==> config.mk <==
export PLATFORM = asap7
export DESIGN_NAME = cpu_step_ctrl
export DESIGN_NICKNAME = d
export VERILOG_FILES = /design/src/rtl/cpu_ctrl_pkg.sv /design/src/rtl/btn_debounce.sv /design/src/rtl/cpu_step_ctrl.sv
export SDC_FILE = /design/constraint.sdc
export NUM_CORES = 1
export LEC_CHECK = 0
export ABC_AREA = 1
export BUFFER_PORTS_ARGS = -buffer_cell BUFx2_ASAP7_75t_R
export CORE_MARGIN = 2
export CORE_UTILIZATION = 35
export CORNER = BC
export CTS_CLUSTER_DIAMETER = 15
export DETAILED_ROUTE_END_ITERATION = 8
export GPL_ROUTABILITY_DRIVEN = 0
export PLACE_DENSITY = 0.64
export SLEW_MARGIN = 20
export SYNTH_ARGS = -nofsm -noshare
export SYNTH_HDL_FRONTEND = slang
export SYNTH_HIERARCHICAL = 1
export SYNTH_MINIMUM_KEEP_SIZE = 0
export SYNTH_SLANG_ARGS = --single-unit
==> constraint.sdc <==
# times in ps, capacitances in fF
create_clock -name clk -period 227 [get_ports clk]
set_input_delay 11.35 -clock clk [delete_from_list [all_inputs] [get_ports clk]]
set_output_delay 11.35 -clock clk [all_outputs]
set_load 1 [all_outputs]
==> src/rtl/cpu_ctrl_pkg.sv <==
// cpu_ctrl_pkg: shared state encoding and default sizes for the CPU step controller.
package cpu_ctrl_pkg;
    localparam int DEBOUNCE_CYCLES_DEF = 20000;
    localparam int CNT_W_DEF = 16;
    typedef enum logic [1:0] {IDLE = 2'd0, RUN = 2'd1, STEP = 2'd2, HALTED = 2'd3} state_t;
endpackage

==> src/rtl/btn_debounce.sv <==
// btn_debounce: synchronizes and debounces the step button, pulsing step_req_o on each press.
module btn_debounce import cpu_ctrl_pkg::*; #(
    parameter int DEBOUNCE_CYCLES = DEBOUNCE_CYCLES_DEF
) (
    input  logic clk,
    input  logic reset,
    input  logic btn_i,
    output logic step_req_o
);
    localparam int CW = $clog2(DEBOUNCE_CYCLES);
    logic [1:0]    r_sync;
    logic [CW-1:0] r_cnt;
    logic          r_lvl, r_lvl_d;
    logic          w_diff, w_done;
    assign w_diff = r_sync[1] ^ r_lvl;
    assign w_done = r_cnt == CW'(DEBOUNCE_CYCLES - 1);
    always_ff @(posedge clk) begin
        if (reset) begin
            r_sync  <= '0;
            r_cnt   <= '0;
            r_lvl   <= 1'b0;
            r_lvl_d <= 1'b0;
        end else begin
            r_sync  <= {r_sync[0], btn_i};
            r_lvl_d <= r_lvl;
            r_cnt   <= (!w_diff || w_done) ? '0 : r_cnt + 1'b1;
            if (w_diff && w_done) r_lvl <= ~r_lvl;
        end
    end
    // only presses request a step; releases are filtered but silent
    assign step_req_o = r_lvl & ~r_lvl_d;
endmodule

==> src/rtl/cpu_step_ctrl.sv <==
// cpu_step_ctrl: gates CPU advance pulses from the slow tick in free-run or single-step mode.
module cpu_step_ctrl import cpu_ctrl_pkg::*; #(
    parameter int DEBOUNCE_CYCLES = DEBOUNCE_CYCLES_DEF,
    parameter int CNT_W = CNT_W_DEF
) (
    input  logic             clk,
    input  logic             reset,
    input  logic             tick_i,
    input  logic             btn_step,
    input  logic             mode_run,
    input  logic             halt_i,
    output logic             cpu_en,
    output logic [1:0]       state_o,
    output logic [CNT_W-1:0] step_count
);
    state_t           r_state, w_next;
    logic [2:0]       r_tick;
    logic             r_en, w_en, w_rise, w_req;
    logic [CNT_W-1:0] r_cnt;
    btn_debounce #(.DEBOUNCE_CYCLES(DEBOUNCE_CYCLES)) u_btn (
        .clk(clk), .reset(reset), .btn_i(btn_step), .step_req_o(w_req)
    );
    // r_tick[1:0] is the synchronizer, r_tick[2] the history flop
    assign w_rise = r_tick[1] & ~r_tick[2];
    always_comb begin
        w_next = r_state;
        w_en   = 1'b0;
        case (r_state)
            IDLE: w_next = mode_run ? RUN : (w_req ? STEP : IDLE);
            RUN: begin
                w_en   = w_rise & ~halt_i;
                w_next = halt_i ? HALTED : (mode_run ? RUN : IDLE);
            end
            STEP: begin
                w_en   = w_rise & ~halt_i;
                w_next = halt_i ? HALTED : (w_rise ? IDLE : STEP);
            end
            default: w_next = HALTED;
        endcase
    end
    always_ff @(posedge clk) begin
        if (reset) begin
            r_state <= IDLE;
            r_tick  <= '0;
            r_en    <= 1'b0;
            r_cnt   <= '0;
        end else begin
            r_state <= w_next;
            r_tick  <= {r_tick[1:0], tick_i};
            r_en    <= w_en;
            if (r_en && !(&r_cnt)) r_cnt <= r_cnt + 1'b1;
        end
    end
    assign cpu_en     = r_en;
    assign state_o    = r_state;
    assign step_count = r_cnt;
endmodule

==> results.yml, run 1 <==
logic_synthesis:
  synth_seq_cells: 41
  ys_seq_area_share_pct: 33.5
  syn_area_um2: 35.7
  yosys_warnings: 33
  synth_cell_type_count: 22
  synthesis.instances: 295
  synth_fp_nets: 301
  avgSynthCellArea_um2: 0.121
layout:
  final_layout_size_suffix_gt1_share_pct: 24.1
  syn_to_final_growth_pct: 15.2
  nets: 341
  antenna_cells: 0
  final_area_um2: 41.1
die:
  die_width_um: 14.1
  start_util_pct: 36.7
  die_h_um: 14.1
  die_area_um2: 199
  core_um2: 97.1
  io_pins: 25
  rows: 36
global_route:
  grt_first_pass_wirelength_um: 973
  grt-ovfl-total: 0
  gr-usage-all-layers_pct: 3.68
  grt_max_degree: 15
  grt_pass1_vias: 2164
worst_setup_path:
  crit_type: "flop to flop"
  r2r-end: "step_count[10]"
  r2r_cells: 7
  cp.required_ps: 262
  cp.arrival_ps: 241
  end_kind: "flop"
  critPathLaunchType: "flop"
  r2r_start: "step_count[0]"
  worstPathMaxFanout: 9
  worst-r2r-setup-slack_ps: 21
clock_tree:
  cts_tree: "done"
  cts.htree.levels: 2
  cts-resized-gates: 0
  cts.hold.buffers_added: 10
  cts_buffers: 5
  clock-sinks: 41
  clk_pin_slew_ps: 33
  cts_buffer_depth: 2
  cts_setup_buffers: 0
  clk_latency_ps: 41
  ctsRootBufferMaster: "BUFx2"
sta:
  slew_violations: 0
  setup_violations: 0
  slew_headroom_pct: 71.2
  worst_clock_skew_ps: 4.07
  final_hold_viol_count: 0
  fmax_mhz: 4860
  rsz0062_at_grt: "false"
  tns_ps: 0
  period_share_pct: 90.6
  tightest_slew_ps: 92.1
  fin_ws_ps: 21.2
  fin_crit_ps: 206
  whs_ps: 3.40
routing:
  drt_pass1_iterations: 3
  ant_nets: 0
  drc: 0
  wl_um: 569
  first_iter_violations: 12
  vias: 2216
  viasPerCell: 5.43
  post_drt_wl_per_cell_um: 1.39
power_and_ir_drop:
  ir_drop_v: 0.00386
  power_per_cell_area_nw_per_um2: 12500
  p_leak_nw: 23.1
placed_design:
  post-dp-hpwl_um: 469
  io_buffers: 24
  dpl-instance-area_um2: 39.4
  pre_cts_ws_ps: 22.1
status:
  status: "complete, no violations"
hold_path:
  hold_path.class: "primary input to flop"
  min_path_cells: 4
  hold_path_end: "u_btn/r_sync[0]"
  hp-start: "btn_step"
job:
  max_cap_viol_count: 0
-- per-layer routing --
metal | vias to the layer above | GRT usage [%] | routed length [um]
M1 | 987 | - | -
M2 | 1150 | 8.28 | 244
M3 | 57 | 7.40 | 281
M4 | 22 | 1.16 | 29
M5 | 0 | 0.963 | 13
M6 | 0 | 0 | 0
M7 | - | 0 | 0
-- state kept, by name, summed over array words and instances (netlist names) --
signal	count
state_o	2
u_btn/r_lvl	1
u_btn/r_cnt	15
r_tick	3
step_count	16
u_btn/r_sync	2
cpu_en	1
u_btn/r_lvl_d	1
-- worst max-delay path, stage by stage (launching register included) --
cell	delay, ps
DFFHQNx1	58
NOR2x2	23
NAND2x2	22
NOR2x2	26
NAND2x2	27
NAND2x1	13
AND2x2	20
NOR2x2	7
-- how the worst max path moves through the flow --
stage,startpoint,cells past startpoint,endpoint,slack (ps)
CTS,step_count[0],7,step_count[10],22
global route,step_count[0],7,step_count[10],13
finish,step_count[0],7,step_count[10],21
detailed placement,step_count[0],7,step_count[10],22
floorplan,step_count[0],7,step_count[10],32
global placement,step_count[0],7,step_count[10],25
-- logic make-up (layout without fill, tap and decap cells) --
family | after synthesis | count (layout) | share of synthesized area (%)
AO/OA/AOI/OAI | 49 | 49 | 15.1
XOR/XNOR | 9 | 9 | 4.09
buffers and inverters | 48 | 89 | 6.54
flip-flops | 41 | 41 | 33.5
AND/OR/NAND/NOR | 148 | 148 | 40.7
-- per-stage QoR --
step,total power [mW],instances,utilization [%]
after global placement,0.321,390,40.6
after detailed placement,0.321,390,40.6
after global routing,0.526,408,42.3
after CTS,0.517,408,42.3
final,0.512,408,42.3
after floorplan,0.314,295,-
-- power breakdown --
group | total (mW) | internal (mW) | switching, mW
clock network | 0.197 | 0.0954 | 0.102
registers | 0.278 | 0.275 | 0.00336
logic | 0.0365 | 0.0180 | 0.0184
total | 0.512 | 0.388 | 0.124
-- placed cells by master (no fill, tap or decap), drive strengths merged --
| master | Yosys | final |
|---|---|---|
| AND2 | 15 | 15 |
| AND3 | 6 | 6 |
| AND4 | 2 | 2 |
| AO21 | 9 | 9 |
| AOI21 | 22 | 22 |
| BUF | 3 | 42 |
| DFFHQN | 41 | 41 |
| INV | 45 | 47 |
| NAND2 | 43 | 43 |
| NAND3 | 9 | 9 |
| NOR2 | 68 | 68 |
| NOR3 | 5 | 5 |
| OA21 | 4 | 4 |
| OAI21 | 14 | 14 |
| XNOR2 | 1 | 1 |
| XOR2 | 8 | 8 |
-- area by class of cell --
| cell class | instances | area (um^2) |
|---|---|---|
| Clock buffer | 6 | 0.802 |
| Tap cell | 72 | 2.10 |
| Multi-Input combinational cell | 206 | 21.4 |
| Fill cell | 513 | 56.0 |
| Clock inverter | 2 | 0.175 |
| Sequential cell | 41 | 12.0 |
| Timing Repair Buffer | 36 | 2.71 |
| Inverter | 45 | 1.98 |
-- synth_stat cells --
cell | count | area share, %
AOI21x1 | 22 | 7.2
XOR2x2 | 7 | 3.1
BUFx3 | 1 | 0.25
NAND2x1 | 40 | 9.8
INVx2 | 1 | 0.16
BUFx4f | 1 | 0.33
XOR2x1 | 1 | 0.49
OA21x2 | 4 | 1.1
AND3x1 | 6 | 1.5
AND4x1 | 2 | 0.57
XNOR2x2 | 1 | 0.45
NOR3x1 | 5 | 2.2
NAND2x2 | 3 | 1.2
NOR2x1 | 62 | 15
OAI21x1 | 14 | 4.6
DFFHQNx1 | 41 | 34
NOR2x2 | 6 | 2.5
AND2x2 | 15 | 3.7
INVx1 | 44 | 5.4
AO21x1 | 9 | 2.2
NAND3x1 | 9 | 4.0
BUFx6f | 1 | 0.41
(Power assumes the default switching activity.)
==> inputs of run 2 (changes only) <==
--- a/config.mk
+++ b/config.mk
@@ -16,2 +16,3 @@
 export PLACE_DENSITY = 0.64
+export RECOVER_POWER = 50
 export SLEW_MARGIN = 20
==> constraint.sdc (replaced) <==
# times in ps, capacitances in fF
create_clock -name clk -period 227 [get_ports clk]
set_input_delay 22.7 -clock clk [delete_from_list [all_inputs] [get_ports clk]]
set_output_delay 22.7 -clock clk [all_outputs]
set_load 1 [all_outputs]
==> run 2 against run 1 <==
Setup slack better by 0.77 ps. First-iteration DRC count increased to 2.5 times the previous value. Maximum frequency increased by 0.38%. Combinational power fell by 9.3%.
==> results.yml, run 2 (synthesis results as in run 1) <==
die:
  start_util_pct: 36.7
  die_area_um2: 199
  die_h_um: 14.1
  rows: 36
  io_pins: 25
  core_um2: 97.1
  die_width_um: 14.1
sta:
  tns_ps: 0
  setup_violations: 0
  worst_clock_skew_ps: 4.58
  fmax_mhz: 4880
  tightest_slew_ps: 97.0
  slew_headroom_pct: 69.7
  period_share_pct: 90.3
  slew_violations: 0
  final_hold_viol_count: 0
  fin_crit_ps: 205
  rsz0062_at_grt: "false"
clock_tree:
  cts_setup_buffers: 0
  cts.htree.levels: 2
  clk_latency_ps: 42
  cts-resized-gates: 0
  clock-sinks: 41
  cts_tree: "done"
  clk_pin_slew_ps: 32
  ctsRootBufferMaster: "BUFx2"
  cts_buffers: 5
  cts_buffer_depth: 2
worst_setup_path:
  cp_top_family: "simple AND/OR/NAND/NOR gates"
  critPathBufInv: 0
  r2r_start: "step_count[0]"
  crit_slowest_cell: "DFFHQNx1"
  end_kind: "flop"
  r2r-end: "step_count[10]"
  crit_type: "flop to flop"
  worst-r2r-setup-slack_ps: 22
  worstPathMaxFanout: 9
  cp.required_ps: 262
  cpMostUsedCell: "NOR2x2"
  critPathLaunchType: "flop"
  cp.arrival_ps: 240
  path_cells: "NOR2x2 -> NAND2x2 -> NOR2x2 -> NAND2x2 -> NAND2x1 -> AND2x2 -> NOR2x2"
  slowest_delay_ps: 58
  r2r_cells: 7
placed_design:
  dpl-instance-area_um2: 39.3
  post-dp-hpwl_um: 470
  io_buffers: 24
  dp_cells: 390
layout:
  layout_common_cells: "NOR2x1 (63), INVx1 (44), DFFHQNx1 (41), NAND2x1 (40), BUFx2 (32)"
  final_common_cell: "NOR2x1"
  syn_to_final_growth_pct: 14.3
  antenna_cells: 0
  nets: 334
  final_layout_size_suffix_gt1_share_pct: 22.2
  final_area_um2: 40.8
  largest_reg_flops: 16
  finalNonFillerCells: 401
global_route:
  grt-ovfl-total: 0
  grt_first_pass_wirelength_um: 961
  grt_pass1_vias: 2126
  gr-usage-all-layers_pct: 3.68
  grt_max_degree: 17
routing:
  wl_m3_um: 287
  dr_wl_m4_um: 28
  drt-m2-wl_um: 237
  drc: 0
  ant_nets: 0
  drt_pass1_iterations: 2
  first_iter_violations: 30
  post_drt_wl_per_cell_um: 1.43
  viasPerCell: 5.41
  vias: 2170
  wl_um: 575
power_and_ir_drop:
  ir_drop_v: 0.00454
  switching_share_pct: 21.3
  p_seq_share_pct: 49.9
  combPwrFrac_pct: 5.9
  clockPowerShare_pct: 44.2
  p_leak_nw: 23.0
  p_int_mw: 0.439
  switching_power_mw: 0.119
  power_per_cell_area_nw_per_um2: 13700
job:
  max_cap_viol_count: 0
hold_path:
  hp-start: "btn_step"
  hold_path_end: "u_btn/r_sync[0]"
  min_path_cells: 3
  hold_path.class: "primary input to flop"
status:
  status: "complete, no violations"
-- run 2: how the worst max path moves through the flow --
stage	startpoint	endpoint	slack (ps)	cells past startpoint
after floorplan	step_count[0]	step_count[10]	32	7
after global placement	step_count[0]	step_count[0]	24	6
after detailed placement	step_count[0]	step_count[10]	22	7
after CTS	step_count[0]	step_count[10]	23	7
after global routing	step_count[0]	step_count[10]	15	7
final	step_count[0]	step_count[10]	22	7
-- run 2: what timing repair did --
item,in CTS,in global routing
hold endpoints to repair,4,0
hold buffers,3,0
setup endpoints to repair,0,0
-- run 2: worst reg2reg max path, delay by kind of cell, from the launching register on --
kind,cells,stage delay (ps)
DFF,1,58
and+or+nand+nor,7,141
-- run 2: routing by layer --
| layer | vias to the layer above | track usage [%] | part of all wire [%] |
|---|---|---|---|
| M5 | 0 | 1.35 | 3.8 |
| M4 | 20 | 1.28 | 4.9 |
| M6 | 0 | 0 | 0 |
| M3 | 56 | 7.48 | 50 |
| M2 | 1120 | 7.75 | 41 |
| M1 | 974 | - | - |
| M7 | - | 0 | 0 |
-- run 2: area by class of cell --
type / count / area (um^2)
Fill cell: 556 / 56.3
Multi-Input combinational cell: 206 / 21.3
Sequential cell: 41 / 12.0
Timing Repair Buffer: 29 / 2.14
Tap cell: 72 / 2.10
Inverter: 45 / 1.98
Clock buffer: 8 / 1.27
-- run 2: power by group through the flow --
stage / Sequential (mW) / Combinational (mW) / Clock (mW)
final: 0.278 / 0.0331 / 0.246
after global placement: 0.289 / 0.0321 / 0
after CTS: 0.278 / 0.0334 / 0.249
after global routing: 0.279 / 0.0347 / 0.258
after detailed placement: 0.289 / 0.0323 / 0
after floorplan: 0.289 / 0.0251 / 0
-- run 2: stage by stage --
stage	hold WS (ps)	setup WS [ps]	power, mW	utilization (%)
after global routing	0.0217	14.6	0.571	42.0
after CTS	2.23	22.7	0.560	42.0
final	3.45	22.0	0.558	42.0
after floorplan	17.9	32.4	0.314	-
after detailed placement	34.0	21.8	0.321	40.5
after global placement	33.6	24.0	0.321	40.5
==> inputs of run 3 (changes only) <==
- clock period: 227 -> 240 ps (I/O delays scaled with it)
==> run 3 against run 2 <==
Die area stayed put. Non-clock buffer count is 1 higher. Sequential cell count stayed put. Cell area is 1.3% lower. Sequential share of layout area is 0.39 points higher. Largest cell class unchanged.
==> results.yml, run 3 (synthesis results as in run 1) <==
layout:
  syn_to_final_growth_pct: 12.8
  fill_cells: 523
  largest_reg_flops: 16
  final_common_cell: "NOR2x1"
  finalNonFillerCells: 402
  final_layout_size_suffix_gt1_share_pct: 22.7
  nets: 335
  layout_common_cells: "NOR2x1 (62), INVx1 (44), DFFHQNx1 (41), NAND2x1 (40), BUFx2 (35)"
  antenna_cells: 0
worst_setup_path:
  r2r_start: "step_count[0]"
  cp.arrival_ps: 239
  end_kind: "flop"
  critPathCapture: "step_count[10]"
  critical_path.startpoint: "step_count[0]"
  r2r_cells: 7
  worst-r2r-setup-slack_ps: 33
  crit_type: "flop to flop"
  r2r-end: "step_count[10]"
  worstPathMaxFanout: 9
  critPathLaunchType: "flop"
  cp.required_ps: 272
power_and_ir_drop:
  p_seq_share_pct: 61.2
  p_int_mw: 0.313
  clockPowerShare_pct: 31.3
  switching_share_pct: 27.2
  power_per_cell_area_nw_per_um2: 10700
  p_total_mw: 0.430
  combPwrFrac_pct: 7.5
  switching_power_mw: 0.117
  ir_drop_v: 0.00251
  p_leak_nw: 22.2
die:
  die_width_um: 14.1
  io_pins: 25
  core_um2: 97.1
  start_util_pct: 36.7
  rows: 36
  die_area_um2: 199
  die_h_um: 14.1
sta:
  fin_ws_ps: 32.9
  rsz0062_at_grt: "false"
  fmax_mhz: 4830
  period_share_pct: 86.3
  tightest_slew_ps: 123
  worst_clock_skew_ps: 4.08
  slew_violations: 0
  final_hold_viol_count: 0
  setup_violations: 0
  slew_headroom_pct: 61.6
  fin_crit_ps: 207
  tns_ps: 0
routing:
  vias: 2216
  wl_um: 554
  drt_pass1_iterations: 3
  viasPerCell: 5.51
  post_drt_wl_per_cell_um: 1.38
  drt-m2-wl_um: 235
  drc: 0
  first_iter_violations: 17
  ant_nets: 0
  dr_wl_m4_um: 26
  wl_m3_um: 278
status:
  status: "complete, no violations"
clock_tree:
  cts_buffer_depth: 2
  cts.htree.levels: 2
  cts.hold.buffers_added: 5
  clock-sinks: 41
  cts-resized-gates: 0
  cts_setup_buffers: 0
  clk_pin_slew_ps: 32
  ctsRootBufferMaster: "BUFx2"
  cts_buffers: 5
  cts_tree: "done"
  clk_latency_ps: 41
placed_design:
  dp_cells: 389
  pre_cts_ws_ps: 34.8
  post-dp-hpwl_um: 458
  io_buffers: 24
global_route:
  grt_pass1_vias: 2212
  gr-usage-all-layers_pct: 3.59
  grt_max_degree: 15
  grt-ovfl-total: 0
  grt_first_pass_wirelength_um: 954
hold_path:
  hold_path.class: "primary input to flop"
job:
  max_cap_viol_count: 0
[run 3: how the worst min path moves through the flow]
stage	startpoint	endpoint	slack, ps	cells past startpoint
after floorplan	reset	u_btn/r_lvl_d	19	1
after global placement	u_btn/r_sync[0]	u_btn/r_sync[1]	33	1
after detailed placement	r_tick[0]	r_tick[1]	34	1
after CTS	tick_i	r_tick[0]	3	3
after global routing	tick_i	r_tick[0]	2	3
final	tick_i	r_tick[0]	5	3
[run 3: critical path, stage by stage (launching register included)]
cell      delay [ps]
DFFHQNx1          57
NOR2x2            23
NAND2x2           22
NOR2x2            27
NAND2x2           26
NAND2x1           13
AND2x2            20
NOR2x2             7
[run 3: area by class of cell]
type                       count  area (um^2)  area share [%]
clock buffer                   5        0.365           0.906
timing repair buffer          30         2.19            5.44
tap                           72         2.10            5.22
clock inverter                 3        0.262           0.652
inverter                      45         1.98            4.93
multi-input combinational    206         21.4            53.1
sequential                    41         12.0            29.7
[run 3: metrics by stage]
step / hold WS (ps) / util, % / instance area, um^2
2_1_floorplan: 19.2 / - / 35.7
3_3_place_gp: 33.2 / 40.4 / 39.2
3_5_place_dp: 33.6 / 40.4 / 39.2
4_1_cts: 3.03 / 41.4 / 40.2
5_1_grt: 1.96 / 41.4 / 40.2
6_report: 4.58 / 41.4 / 40.2
[run 3: metal layers]
metal  global-route usage, %  vias up  part of all wire (%)
M1                         -      975                     -
M2                      7.65     1170                    42
M3                      7.57       49                    50
M4                      1.20       22                   4.7
M5                     0.861        0                   2.3
M6                         0        0                     0
M7                         0        -                     0
[run 3: power by group through the flow]
| stage | Combinational (mW) | Sequential (mW) | Clock (mW) |
|---|---|---|---|
| after floorplan | 0.0237 | 0.273 | 0 |
| after global placement | 0.0303 | 0.273 | 0 |
| after detailed placement | 0.0303 | 0.273 | 0 |
| after CTS | 0.0327 | 0.263 | 0.138 |
| after global routing | 0.0337 | 0.264 | 0.145 |
| final | 0.0322 | 0.263 | 0.134 |
